<file path="config.mk">
export PLATFORM = ihp-sg13g2
export DESIGN_NAME = ray_column_caster
export DESIGN_NICKNAME = d
export VERILOG_FILES = /design/src/rtl/ray_column_caster.sv
export SDC_FILE = /design/constraint.sdc
export NUM_CORES = 1
export LEC_CHECK = 0
export BUFFER_PORTS_ARGS = -buffer_cell sg13g2_buf_2
export CAP_MARGIN = 20
export CORE_UTILIZATION = 33
export CTS_CLUSTER_DIAMETER = 60
export DETAILED_ROUTE_END_ITERATION = 10
export GPL_TIMING_DRIVEN = 0
export HOLD_SLACK_MARGIN = 0.12
export PLACE_DENSITY = 0.57
export SYNTH_ARGS = -nofsm -noshare
export SYNTH_HDL_FRONTEND = slang
export SYNTH_SLANG_ARGS = --single-unit
</file>
<file path="constraint.sdc">
create_clock -name clk -period 4.9 [get_ports clk]
set_clock_uncertainty 0.1 [all_clocks]
set_input_delay 0.245 -clock clk [delete_from_list [all_inputs] [get_ports clk]]
set_output_delay 0.245 -clock clk [all_outputs]
set_load 0.01 [all_outputs]
</file>
<file path="src/rtl/ray_column_caster.sv">
// ray_column_caster
//
// Sequential grid raycaster. On each frame kick it casts one ray per
// screen column through an 8x8 colour map. For each column it writes one
// record (wall height, colour, face flag) into the external column buffer.
//
// Optional build macro: RAYCAST_SIDE_SHADE_EN
//   defined   - col_side marks walls that were entered through a horizontal
//               face (only the cell row changed on the hit step)
//   undefined - col_side is tied to 0 and no face-tracking state exists
//
// Ports:
//   clk         system clock
//   rst         synchronous, active-high reset
//   start       one-cycle frame kick, ignored while busy
//   pos_x/y     player position, unsigned Q3.8 map cells
//   dir_x/y     view direction, signed Q1.8
//   plane_x/y   camera plane, signed Q1.8
//   grid_color  8x8 map, 2 bits per cell, cell i = y*8+x, 0 = empty
//   busy        frame in progress
//   done        one-cycle pulse after the last column write
//   col_we      column buffer write strobe
//   col_addr    column index being written
//   col_height  wall height in pixels, clamped to SCREEN_H
//   col_color   wall colour code (0 on a miss)
//   col_side    wall face flag
module ray_column_caster #(
  parameter int COLS_LOG2 = 6,
  parameter int SCREEN_H  = 480,
  parameter int HEIGHT_K  = 7680,
  parameter int MAX_STEPS = 255,
  parameter int OOB_COLOR = 1
) (
  input  logic         clk,
  input  logic         rst,
  input  logic         start,
  input  logic [10:0]  pos_x,
  input  logic [10:0]  pos_y,
  input  logic [9:0]   dir_x,
  input  logic [9:0]   dir_y,
  input  logic [9:0]   plane_x,
  input  logic [9:0]   plane_y,
  input  logic [127:0] grid_color,
  output logic         busy,
  output logic         done,
  output logic         col_we,
  output logic [7:0]   col_addr,
  output logic [8:0]   col_height,
  output logic [1:0]   col_color,
  output logic         col_side
);

  localparam int COLS = 1 << COLS_LOG2;

  typedef enum logic [2:0] {IDLE, SETUP, MARCH, DIV, WRITE, NEXT} state_t;

  state_t state_q, state_d;

  logic [10:0]  pos_x_q, pos_y_q;
  logic [9:0]   dir_x_q, dir_y_q, plane_x_q, plane_y_q;
  logic [127:0] grid_q;
  logic [7:0]   col_q;
  logic [11:0]  rdx_q, rdy_q;
  logic [17:0]  acc_x_q, acc_y_q;
  logic [7:0]   t_q;
  logic [1:0]   hit_color_q;
  logic [7:0]   divisor_q;
  logic [15:0]  div_q;
  logic [7:0]   rem_q;
  logic [3:0]   div_cnt_q;

  logic signed [11:0] cam_base, camx;
  logic signed [21:0] prod_x, prod_y;
  logic [11:0]  rdx_d, rdy_d;
  logic [17:0]  next_x, next_y;
  logic [7:0]   t_next;
  logic         oob, hit, miss;
  logic [1:0]   cell_code;
  logic [8:0]   rem_sh, rem_new;
  logic         div_ge;
  logic [15:0]  quo_new;
  logic [8:0]   height_clamped;
  logic         unused_bits;

  // Ray direction for the current column: camx spans [-1, 1) across the
  // screen, scaled into Q1.8 before weighting the camera plane.
  assign cam_base = $signed({3'b000, col_q, 1'b0}) - $signed(12'(COLS));
  assign camx     = cam_base <<< (8 - COLS_LOG2);
  assign prod_x   = $signed({{12{plane_x_q[9]}}, plane_x_q}) * $signed({{10{camx[11]}}, camx});
  assign prod_y   = $signed({{12{plane_y_q[9]}}, plane_y_q}) * $signed({{10{camx[11]}}, camx});
  assign rdx_d    = {{2{dir_x_q[9]}}, dir_x_q} + prod_x[19:8];
  assign rdy_d    = {{2{dir_y_q[9]}}, dir_y_q} + prod_y[19:8];

  // One march step. The Q1.8 direction lands on a Q.12 accumulator, so each
  // step advances 1/16 of the ray direction.
  assign next_x    = acc_x_q + {{6{rdx_q[11]}}, rdx_q};
  assign next_y    = acc_y_q + {{6{rdy_q[11]}}, rdy_q};
  assign t_next    = t_q + 8'd1;
  assign oob       = (next_x[17:15] != 3'b000) || (next_y[17:15] != 3'b000);
  assign cell_code = grid_q[{next_y[14:12], next_x[14:12], 1'b0} +: 2];
  assign hit       = oob || (cell_code != 2'b00);
  assign miss      = !hit && (t_next == 8'(MAX_STEPS));

  // Restoring divider step: the dividend shifts out of div_q while the
  // quotient bits shift in behind it.
  assign rem_sh  = {rem_q, div_q[15]};
  assign div_ge  = rem_sh >= {1'b0, divisor_q};
  assign rem_new = div_ge ? (rem_sh - {1'b0, divisor_q}) : rem_sh;
  assign quo_new = {div_q[14:0], div_ge};
  assign height_clamped = (quo_new > 16'(SCREEN_H)) ? 9'(SCREEN_H) : quo_new[8:0];

  assign unused_bits = ^{prod_x[21:20], prod_x[7:0], prod_y[21:20], prod_y[7:0], rem_new[8]};

  // State register.
  always_ff @(posedge clk) begin
    if (rst) state_q <= IDLE;
    else     state_q <= state_d;
  end

  // Next-state decode and the strobes that follow directly from the state.
  always_comb begin
    state_d = state_q;
    busy    = (state_q != IDLE);
    done    = 1'b0;
    col_we  = 1'b0;
    case (state_q)
      IDLE:  if (start) state_d = SETUP;
      SETUP: state_d = MARCH;
      MARCH: begin
        if (hit)       state_d = DIV;
        else if (miss) state_d = WRITE;
      end
      DIV:   if (div_cnt_q == 4'd15) state_d = WRITE;
      WRITE: begin
        col_we  = 1'b1;
        state_d = NEXT;
      end
      NEXT: begin
        if (col_q == 8'(COLS - 1)) begin
          done    = 1'b1;
          state_d = IDLE;
        end else begin
          state_d = SETUP;
        end
      end
      default: state_d = IDLE;
    endcase
  end

  // Datapath: frame snapshot, march accumulators, divider and the
  // column record, which only changes when the next WRITE is set up.
  always_ff @(posedge clk) begin
    if (rst) begin
      pos_x_q     <= '0;
      pos_y_q     <= '0;
      dir_x_q     <= '0;
      dir_y_q     <= '0;
      plane_x_q   <= '0;
      plane_y_q   <= '0;
      grid_q      <= '0;
      col_q       <= '0;
      rdx_q       <= '0;
      rdy_q       <= '0;
      acc_x_q     <= '0;
      acc_y_q     <= '0;
      t_q         <= '0;
      hit_color_q <= '0;
      divisor_q   <= '0;
      div_q       <= '0;
      rem_q       <= '0;
      div_cnt_q   <= '0;
      col_addr    <= '0;
      col_height  <= '0;
      col_color   <= '0;
    end else begin
      case (state_q)
        IDLE: begin
          if (start) begin
            pos_x_q   <= pos_x;
            pos_y_q   <= pos_y;
            dir_x_q   <= dir_x;
            dir_y_q   <= dir_y;
            plane_x_q <= plane_x;
            plane_y_q <= plane_y;
            grid_q    <= grid_color;
            col_q     <= '0;
          end
        end
        SETUP: begin
          rdx_q   <= rdx_d;
          rdy_q   <= rdy_d;
          acc_x_q <= {3'b000, pos_x_q, 4'b0000};
          acc_y_q <= {3'b000, pos_y_q, 4'b0000};
          t_q     <= '0;
        end
        MARCH: begin
          if (hit) begin
            hit_color_q <= oob ? 2'(OOB_COLOR) : cell_code;
            divisor_q   <= t_next;
            div_q       <= 16'(HEIGHT_K);
            rem_q       <= '0;
            div_cnt_q   <= '0;
          end else if (miss) begin
            col_addr   <= col_q;
            col_height <= '0;
            col_color  <= '0;
          end else begin
            acc_x_q <= next_x;
            acc_y_q <= next_y;
            t_q     <= t_next;
          end
        end
        DIV: begin
          div_q     <= quo_new;
          rem_q     <= rem_new[7:0];
          div_cnt_q <= div_cnt_q + 4'd1;
          if (div_cnt_q == 4'd15) begin
            col_addr   <= col_q;
            col_height <= height_clamped;
            col_color  <= hit_color_q;
          end
        end
        NEXT: begin
          if (col_q != 8'(COLS - 1)) col_q <= col_q + 8'd1;
        end
        default: ;
      endcase
    end
  end

`ifdef RAYCAST_SIDE_SHADE_EN
  logic hit_side_q;
  logic step_side;

  // Horizontal face only when the row changed but the column did not; a
  // diagonal entry counts as a vertical face.
  assign step_side = (next_y[17:12] != acc_y_q[17:12]) && (next_x[17:12] == acc_x_q[17:12]);

  // Face flag captured at the hit and published with the rest of the record.
  always_ff @(posedge clk) begin
    if (rst) begin
      hit_side_q <= 1'b0;
      col_side   <= 1'b0;
    end else begin
      if (state_q == MARCH && hit) hit_side_q <= step_side;
      if (state_q == MARCH && miss) col_side <= 1'b0;
      if (state_q == DIV && div_cnt_q == 4'd15) col_side <= hit_side_q;
    end
  end
`else
  assign col_side = 1'b0;
`endif

endmodule
</file>
==> qor.txt, run 1 <==
outcome - finished, final reports clean
portion of synthesized cell area occupied by the leading cell type - 32.4%
area of the die - 178000 sq um
Critical Path Max Stage Delay - 240 ps
library cell with the largest summed area after synthesis - sg13g2_dfrbpq_1
Layout Nets - 4988
Top cell by count, worst path - sg13g2_buf_4
Slew Limit Headroom - 78.4%
num ports - 216
Net Switching - 4730 uW
number of max-capacitance violations reported - 0
period utilization - 94.2%
HP Class - register to register
clock slew at reported path FFs - 30 ps
number of antenna violations at the first check in global routing - 1
first-pass detailed-route iteration total - 5
WP depth - 37
Routed Metal3 length - 60200 um
critical path type - register to register
endpoint required time on the critical path - 4980 ps
final-layout fill cell count - 9272
highest net fanout along the worst path - 8
maximum clock path buffer count - 3
cells taking the most area after synthesis - sg13g2_dfrbpq_1 (32%), sg13g2_nand2_1 (11%), sg13g2_xnor2_1 (7.9%)
VDD IR-drop max - 8.70 mV
leakage - 5.64 uW
number of distinct standard cells referenced by the synthesized netlist - 42
clock latency reported for the late side of the worst-skew pair - 320 ps
max-slew violation total from the final report - 0
Top delay family on crit path - buffers and inverters
clock period minus worst slack - 4610 ps
maximum operating frequency - 0.217 GHz
placed wire-length estimate after detailed placement - 107000 um
source of the worst register-to-register timing path - col_q[2]
Critical Path AT - 4690 ps
Final setup violation count - 0
tap cell count - 0
die height - 422 um
startpoint class of the critical path - register
H-tree depth - 3
crit path from - col_q[2]
WL/cell - 27.8 um
part of the power in combinational logic - 44.9%
cell area power density - 222 nW/um^2
Clock power frac - 24.2%
Total Power Consumption - 14000 uW
Total Wirelength - 134000 um
share of the yosys chip area belonging to registers - 32.4%
horizontal extent of the die - 422 um
number of max-fanout violations in the final report - 0
TritonCTS Sinks - 326
slew of the pin with the lowest slew margin - 543 ps
Std-Cell Rows - 101
TritonCTS clock tree - done
Mapped Area - 49300 sq um
number of buffers inserted by port buffering - 214
setup slack after placement - -1000 ps
diodes inserted - 0
count of vias placed by the detailed router - 28.0k
Final ANT Viol Nets - 0
first-pass GRT wire length - 199000 um
Iter 0 DRT Violations - 1489
standard cell core area - 148000 sq um
Metal2 Wirelength - 68900 um
maximum number of pins on one net before global-route repair - 9
cells on worst reg2reg path - 37
worst-path cell with the longest stage delay - sg13g2_xor2_1
Mapped Cells - 3727
number of register bits inferred by synthesis - 326
share of total power consumed by net switching - 33.8%
routed length on Metal4 - 5090 um
Hold Path Cell Cnt - 1
grt total ovfl - 0
number of buffer and inverter stages on the critical path - 18
GRT Resource Usage Total - 9.55%
via-per-instance ratio - 5.78
number of clock buffers inserted by TritonCTS - 65
Area Growth Syn to Fin - 27.7%
share of post-route cells with drive strength above 1 - 11.8%
post-route setup slack - 286 ps
launch point of the worst hold path - acc_x_q[17]
number of global-route vias before repair - 27.8k
final hold violation count - 0
library cell used as clock root buffer - sg13g2_buf_16
initial standard-cell utilization of the core - 33.4%
Worst setup EP type - register
relative contribution of sequential cells to total power - 31.0%
number of synthesis warnings - 1
average size of a mapped cell - 13.2 sq um
total DRC errors in the routed layout - 0
internal power of the cells - 9270 uW
RSZ-0062 raised after global routing - yes
gpl congestion - 0.508
==> through the flow <==
stage	hold slack, ps	std cells	utilization [%]	cell area [sq um]	setup TNS, ps
after global routing	203	4834	42.7	63000	-40.1
final	187	4834	42.7	63000	0
after CTS	187	4803	42.3	62400	-8.18
after floorplan	161	4052	-	51700	0
after global placement	183	4266	36.4	53600	0
after detailed placement	180	4473	37.4	55100	-71280
==> metal layers <==
metal | part of all wire [%] | global-route usage, %
Metal2 | 51 | 22.8
Metal3 | 45 | 15.8
Metal4 | 3.8 | 0.255
Metal5 | 0.016 | 0
==> Yosys cell counts <==
| master | n |
|---|---|
| sg13g2_and2_2 | 1 |
| sg13g2_a21o_1 | 71 |
| sg13g2_tiehi | 1 |
| sg13g2_xnor2_1 | 270 |
| sg13g2_a21oi_1 | 387 |
| sg13g2_buf_16 | 8 |
| sg13g2_nand2b_1 | 63 |
| sg13g2_and4_1 | 15 |
| sg13g2_or4_1 | 3 |
| sg13g2_nand2_1 | 737 |
| sg13g2_xor2_1 | 93 |
| sg13g2_buf_1 | 269 |
| sg13g2_or3_1 | 20 |
| sg13g2_nor3_1 | 96 |
| sg13g2_nor4_2 | 2 |
| sg13g2_tielo | 1 |
| sg13g2_nor2_1 | 302 |
| sg13g2_nand3_1 | 74 |
| sg13g2_or2_1 | 33 |
| sg13g2_nor2_2 | 4 |
| sg13g2_nand2_2 | 6 |
| sg13g2_nand4_1 | 38 |
| sg13g2_inv_2 | 2 |
| sg13g2_nor4_1 | 28 |
| sg13g2_buf_8 | 24 |
| sg13g2_inv_1 | 118 |
| sg13g2_o21ai_1 | 260 |
| sg13g2_and2_1 | 73 |
| sg13g2_a221oi_1 | 54 |
| sg13g2_and3_2 | 1 |
| sg13g2_mux2_1 | 31 |
| sg13g2_nor2b_1 | 35 |
| sg13g2_mux4_1 | 32 |
| sg13g2_nor2b_2 | 5 |
| sg13g2_dfrbpq_1 | 326 |
| sg13g2_a21oi_2 | 9 |
| sg13g2_nor3_2 | 7 |
| sg13g2_nand3b_1 | 10 |
| sg13g2_and3_1 | 21 |
| sg13g2_buf_4 | 39 |
| sg13g2_a22oi_1 | 92 |
| sg13g2_buf_2 | 66 |
==> cell families after synthesis <==
logic type                after synthesis  synth area share, %
and+or+nand+nor                      1574                 26.2
AOI/OAI and AO/OA                     873                 17.6
xor gates and xnor gates              363                 10.7
other                                   2               0.0294
buffers and inverters                 526                 9.53
muxes                                  63                 3.61
DFF                                   326                 32.4
==> placed cells by master, fill, tap and decap left out, drive strengths merged, types with 92 or more instances in the layout <==
master	n
buf	975
nand2	743
a21oi	396
tiehi	326
dfrbpq	326
nor2	306
xnor2	270
o21ai	260
dlygate4sd3	192
inv	141
nor3	103
xor2	93
a22oi	92
==> registers in the layout, summed over array words and instances, names as in the netlist, 10 cells and up <==
register and count:
rdy_q 12, pos_x_q 11, dir_y_q 10, pos_y_q 11, acc_y_q 18, acc_x_q 18
div_q 16, grid_q 128, plane_y_q 10, rdx_q 12, dir_x_q 10, plane_x_q 10
==> area by class of cell <==
| cell class | instances | area, sq um | share of cell area [%] |
|---|---|---|---|
| tie | 327 | 2370 | 3.77 |
| timing repair buffer | 682 | 7420 | 11.8 |
| clock inverter | 21 | 154 | 0.245 |
| clock buffer | 85 | 3570 | 5.67 |
| buffer | 400 | 4070 | 6.46 |
| sequential | 326 | 16000 | 25.4 |
| multi-input combinational | 2873 | 28800 | 45.7 |
| inverter | 120 | 662 | 1.05 |
==> power groups by stage <==
| stage | combinational [uW] | sequential, uW | clock (uW) |
|---|---|---|---|
| 2_1_floorplan | 4360 | 4300 | 0 |
| 4_1_cts | 6110 | 4340 | 3400 |
| 5_1_grt | 6970 | 4370 | 3510 |
| 3_3_place_gp | 5600 | 4360 | 0 |
| 3_5_place_dp | 5830 | 4370 | 0 |
| 6_report | 6280 | 4340 | 3380 |
==> timing repair <==
| action | 4_1_cts | 5_1_grt |
|---|---|---|
| pin swaps | 14 | 44 |
| endpoints found under the hold margin | 193 | 0 |
| setup endpoints to repair | 111 | 98 |
| setup buffers | 32 | 38 |
| hold buffers | 192 | 0 |
| gates resized for setup | 45 | 66 |
==> final timing paths <==
path                            slack (ps)          end
worst max-delay path                   290    rdx_q[11]
worst min-delay path                   190  acc_x_q[17]
worst max register to register         290    rdx_q[11]
worst min register to register         190  acc_x_q[17]
Note: power is estimated with default switching activity, not from simulation.
==> run 2: changes to the inputs <==
--- a/config.mk
+++ b/config.mk
@@ -5,6 +5,7 @@
 export SDC_FILE = /design/constraint.sdc
 export NUM_CORES = 1
 export LEC_CHECK = 0
+export ABC_AREA = 1
 export BUFFER_PORTS_ARGS = -buffer_cell sg13g2_buf_2
 export CAP_MARGIN = 20
 export CORE_UTILIZATION = 33
==> qor.txt, run 2 <==
Mapped Area - 44600 sq um
via-per-instance ratio - 5.52
H-tree depth - 3
cells on worst reg2reg path - 39
max-slew violation total from the final report - 0
placed wire-length estimate after detailed placement - 99900 um
Slew Limit Headroom - 75.6%
biggest registers after layout - grid_q: 128 flops, acc_x_q: 18 flops, acc_y_q: 18 flops
share of the yosys chip area belonging to registers - 35.8%
cell with the most instances after synthesis - sg13g2_nand2_1
Critical Path Max Stage Delay - 190 ps
launch point of the worst hold path - acc_y_q[17]
number of global-route vias before repair - 25.3k
total DRC errors in the routed layout - 0
cell area power density - 298 nW/um^2
number of synthesis warnings - 1
Metal2 Wirelength - 61900 um
outcome - finished, final reports clean
Total Wirelength - 124000 um
first-pass detailed-route iteration total - 5
crit path from - acc_x_q[1]
tap cell count - 0
library cell with the largest summed area after synthesis - sg13g2_dfrbpq_1
TritonCTS clock tree - done
worst-path cell with the longest stage delay - sg13g2_dfrbpq_1
grt total ovfl - 0
maximum number of pins on one net before global-route repair - 9
RSZ-0062 raised after global routing - no
maximum clock path buffer count - 3
number of max-fanout violations in the final report - 0
die height - 403 um
number of antenna violations at the first check in global routing - 1
Layout Nets - 4707
routed length on Metal4 - 4910 um
maximum operating frequency - 0.222 GHz
clock period minus worst slack - 4510 ps
post-route setup slack - 391 ps
count of vias placed by the detailed router - 25.1k
VDD IR-drop max - 10.7 mV
max FFs per register - 128
Inst Count DP - 4248
highest net fanout along the worst path - 8
Mapped Cells - 3549
Iter 0 DRT Violations - 1362
most common flop cell mapped by yosys - sg13g2_dfrbpq_1
cell types with the highest counts after synthesis - sg13g2_nand2_1 (500), sg13g2_inv_1 (469), sg13g2_a21oi_1 (448), sg13g2_o21ai_1 (404), sg13g2_dfrbpq_1 (326)
clock latency reported for the late side of the worst-skew pair - 300 ps
GRT Resource Usage Total - 9.84%
slew of the pin with the lowest slew margin - 613 ps
number of max-capacitance violations reported - 0
critical path type - register to register
final std cell area, no fill - 57100 sq um
most common library cell in the layout ignoring fill and taps - sg13g2_nand2_1
HP Class - register to register
register with the most flip-flops - grid_q
area of the die - 162000 sq um
source of the worst register-to-register timing path - acc_x_q[1]
Worst setup EP type - register
library cell used as clock root buffer - sg13g2_buf_16
Final setup violation count - 0
Final ANT Viol Nets - 0
leakage - 5.06 uW
average size of a mapped cell - 12.6 sq um
initial standard-cell utilization of the core - 33.5%
share of post-route cells with drive strength above 1 - 11.0%
number of register bits inferred by synthesis - 326
number of clock buffers inserted by TritonCTS - 65
final-layout fill cell count - 8425
endpoint required time on the critical path - 4960 ps
number of buffers inserted by port buffering - 213
gpl congestion - 0.505
most frequent cells in the layout - sg13g2_nand2_1 (499), sg13g2_inv_1 (478), sg13g2_a21oi_1 (447), sg13g2_o21ai_1 (404)
Critical Path AT - 4570 ps
setup slack after placement - -592 ps
portion of synthesized cell area occupied by the leading cell type - 35.8%
period utilization - 92.0%
count of non-filler cells in the finished layout - 4554
WL/cell - 27.3 um
Hold Path Cell Cnt - 2
horizontal extent of the die - 403 um
diodes inserted - 0
cells taking the most area after synthesis - sg13g2_dfrbpq_1 (36%), sg13g2_a21oi_1 (9.1%), sg13g2_o21ai_1 (8.2%)
total placed instance area - 50100 sq um
Std-Cell Rows - 96
standard cell core area - 133000 sq um
Routed Metal3 length - 57600 um
startpoint class of the critical path - register
Area Growth Syn to Fin - 28.0%
TritonCTS Sinks - 326
first-pass GRT wire length - 183000 um
number of distinct standard cells referenced by the synthesized netlist - 39
num ports - 216
clock slew at reported path FFs - 30 ps
final hold violation count - 0
utilization after layout - 42.8%
setup TNS after final layout - 0 ps
-- run 2: path summary, 6_finish.rpt --
kind	endpoint	slack (ps)
setup / recovery	acc_y_q[13]	390
hold / removal	acc_y_q[17]	180
setup reg to reg	acc_y_q[13]	390
hold reg to reg	acc_y_q[17]	180
-- run 2: metal layers --
metal / global-route usage (%) / up-vias / part of all wire (%)
Metal4: 0.446 / 12 / 3.9
Metal3: 16.8 / 553 / 46
Metal2: 22.7 / 11200 / 50
Metal1: - / 13300 / -
Metal5: 0 / - / 0.080
-- run 2: repair_timing --
action	CTS	global route
gates resized for setup	7	29
setup buffers	1	7
hold buffers	191	0
pin swaps	1	4
endpoints found under the setup margin	86	98
hold endpoints to repair	191	0
-- run 2: worst max-delay path, delay by kind of cell (launching register included) --
| family | cells | cell delay (ps) |
|---|---|---|
| buffers and inverters | 13 | 1540 |
| xor gates and xnor gates | 2 | 280 |
| DFF | 1 | 190 |
| and+or+nand+nor | 16 | 1300 |
| AOI/OAI and AO/OA | 8 | 970 |
-- run 2: per-stage QoR --
step / hold slack [ps] / total power, uW
2_1_floorplan: 164 / 11300
3_3_place_gp: 175 / 13100
3_5_place_dp: 175 / 13400
4_1_cts: 179 / 16900
5_1_grt: 200 / 18200
6_report: 183 / 17000
-- run 2: power breakdown --
part	switching [uW]	total, uW	internal [uW]
sequential	234	4800	4570
clock	1040	3380	2330
combinational	5240	8820	3580
total	6520	17000	10500
-- run 2: cell type report --
type,instances,area (sq um),share of cell area [%]
plain buffers,218,2070,3.62
clock inverters,23,169,0.296
clock buffers,84,3550,6.22
flip-flops and latches,326,16000,28.0
repair buffers,573,6380,11.2
inverters,480,2650,4.64
multi-input cells,2523,23900,41.9
tie cells,327,2370,4.16
-- run 2: logic make-up after synthesis --
| family | synth area share [%] |
|---|---|
| AOI/OAI and AO/OA | 19.6 |
| xor gates and xnor gates | 11.0 |
| buffers and inverters | 10.6 |
| DFF | 35.8 |
| muxes | 0.0407 |
| other | 0.0325 |
| and+or+nand+nor | 23.0 |
==> run 3: changes to the inputs <==
--- a/config.mk
+++ b/config.mk
@@ -8,12 +8,14 @@
 export ABC_AREA = 1
 export BUFFER_PORTS_ARGS = -buffer_cell sg13g2_buf_2
 export CAP_MARGIN = 20
+export CELL_PAD_IN_SITES_DETAIL_PLACEMENT = 0
+export CELL_PAD_IN_SITES_GLOBAL_PLACEMENT = 1
 export CORE_UTILIZATION = 33
 export CTS_CLUSTER_DIAMETER = 60
 export DETAILED_ROUTE_END_ITERATION = 10
 export GPL_TIMING_DRIVEN = 0
 export HOLD_SLACK_MARGIN = 0.12
-export PLACE_DENSITY = 0.57
+export PLACE_DENSITY = 0.69
 export SYNTH_ARGS = -nofsm -noshare
 export SYNTH_HDL_FRONTEND = slang
 export SYNTH_SLANG_ARGS = --single-unit
==> qor.txt, run 3 (same netlist as run 2, synthesis figures left out) <==
outcome - complete, but fails checks
failing checks - fanout limit
max FFs per register - 128
standard cell core area - 133000 sq um
first-pass detailed-route iteration total - 5
critical path type - register to register
most frequent cells in the layout - sg13g2_nand2_1 (499), sg13g2_inv_1 (480), sg13g2_a21oi_1 (447), sg13g2_o21ai_1 (404)
TritonCTS clock tree - done
register with the most flip-flops - grid_q
Slew Limit Headroom - 80.5%
endpoint required time on the critical path - 4990 ps
number of buffer and inverter stages on the critical path - 11
maximum number of pins on one net before global-route repair - 17
Routed Metal3 length - 58600 um
Top delay family on crit path - buffers and inverters
count of vias placed by the detailed router - 25.1k
library cell used as clock root buffer - sg13g2_buf_16
Worst setup EP type - register
clock slew at reported path FFs - 30 ps
maximum operating frequency - 0.222 GHz
gr busiest metal - Metal2
final hold violation count - 0
num ports - 216
GRT Resource Usage Total - 10.0%
die height - 403 um
initial standard-cell utilization of the core - 33.5%
Iter 0 DRT Violations - 1358
VDD IR-drop max - 29.6 mV
highest net fanout along the worst path - 8
number of buffers inserted by port buffering - 213
placed wire-length estimate after detailed placement - 102000 um
first-pass GRT wire length - 185000 um
maximum clock path buffer count - 3
Global Route Metal2 Usage - 23.2%
leakage - 5.03 uW
Metal3 track utilization from global routing - 17.2%
cell area power density - 303 nW/um^2
Layout Nets - 4717
Total Power Consumption - 17500 uW
Metal4 track utilization from global routing - 0.188%
Inst Count DP - 4248
Top cell by count, worst path - sg13g2_buf_4
most common library cell in the layout ignoring fill and taps - sg13g2_nand2_1
RSZ-0062 raised after global routing - yes
startpoint class of the critical path - register
total DRC errors in the routed layout - 0
Std-Cell Rows - 96
HP Class - register to register
number of global-route vias before repair - 25.5k
slew of the pin with the lowest slew margin - 489 ps
number of clock buffers inserted by TritonCTS - 75
biggest registers after layout - grid_q: 128 flops, acc_x_q: 18 flops, acc_y_q: 18 flops
share of post-route cells with drive strength above 1 - 11.1%
horizontal extent of the die - 403 um
clock latency reported for the late side of the worst-skew pair - 330 ps
diodes inserted - 0
final-layout fill cell count - 8450
Final setup violation count - 0
H-tree depth - 4
area of the die - 162000 sq um
number of antenna violations at the first check in global routing - 0
count of non-filler cells in the finished layout - 4563
Critical Path Max Stage Delay - 200 ps
via-per-instance ratio - 5.50
period utilization - 92.0%
gpl congestion - 0.527
grt total ovfl - 0
WL/cell - 27.6 um
Final ANT Viol Nets - 0
Critical Path AT - 4600 ps
routed length on Metal4 - 3750 um
Area Growth Syn to Fin - 29.0%
tap cell count - 0
TritonCTS Sinks - 326
Metal2 Wirelength - 63600 um
worst-path cell with the longest stage delay - sg13g2_dfrbpq_1
max-slew violation total from the final report - 0
Total Wirelength - 126000 um
number of max-capacitance violations reported - 0
number of max-fanout violations in the final report - 1
clock period minus worst slack - 4510 ps
-- run 3: changes by cell type in the layout (fill, tap and decap cells not counted), sizes merged --
cell  change
buf       +8
inv       +1
-- run 3: worst paths after layout --
check                    from     endpoint  slack [ps]  depth (start not counted)
setup reg to reg   acc_x_q[1]  acc_y_q[12]         390                         37
setup / recovery   acc_x_q[1]  acc_y_q[12]         390                         37
hold / removal    col_addr[0]  col_addr[0]         190                          2
hold reg to reg   col_addr[0]  col_addr[0]         190                          2
-- run 3: timing repair --
action | CTS | global route
pin swaps | 1 | 6
setup endpoints to repair | 83 | 88
hold buffers | 191 | 0
gates cloned | 0 | 0
resized for setup | 8 | 24
endpoints found under the hold margin | 191 | 0
setup buffers | 1 | 7
-- run 3: worst reg2reg max path: cells and delay by family (launching register included) --
| family | cells | stage delay, ps |
|---|---|---|
| buf+inv | 11 | 1420 |
| compound gates | 10 | 1050 |
| flops | 1 | 200 |
| xor+xnor | 2 | 280 |
| simple gates | 14 | 1350 |
-- run 3: final cells by class --
type	instances	area (sq um)	share of cell area, %
Multi-Input combinational cell	2523	23900	41.6
Sequential cell	326	16000	27.8
Timing Repair Buffer	573	6350	11.0
Clock buffer	92	4020	6.99
Inverter	480	2650	4.61
Tie cell	327	2370	4.12
Buffer	218	2070	3.60
Clock inverter	24	172	0.300
-- run 3: stage by stage --
step | utilization, % | instance area, sq um | setup TNS [ps] | setup WS (ps) | hold slack, ps
CTS | 43.1 | 57400 | 0 | 36.6 | 153
detailed placement | 37.6 | 50100 | -22080 | -607 | 181
global route | 43.2 | 57500 | -156 | -49.6 | 174
floorplan | - | 47000 | 0 | 1650 | 164
global placement | 36.7 | 48900 | 0 | 560 | 177
finish | 43.2 | 57500 | 0 | 393 | 186
-- run 3: power by group --
part,switching (uW),total (uW),internal [uW]
Combinational,5330,8890,3560
Sequential,246,4810,4570
Clock,1100,3750,2640
-- run 3: metal layers --
metal,up-vias,part of all wire [%]
Metal1,13300,-
Metal2,11300,50
Metal3,459,46
Metal4,6,3.0
Metal5,-,0.13
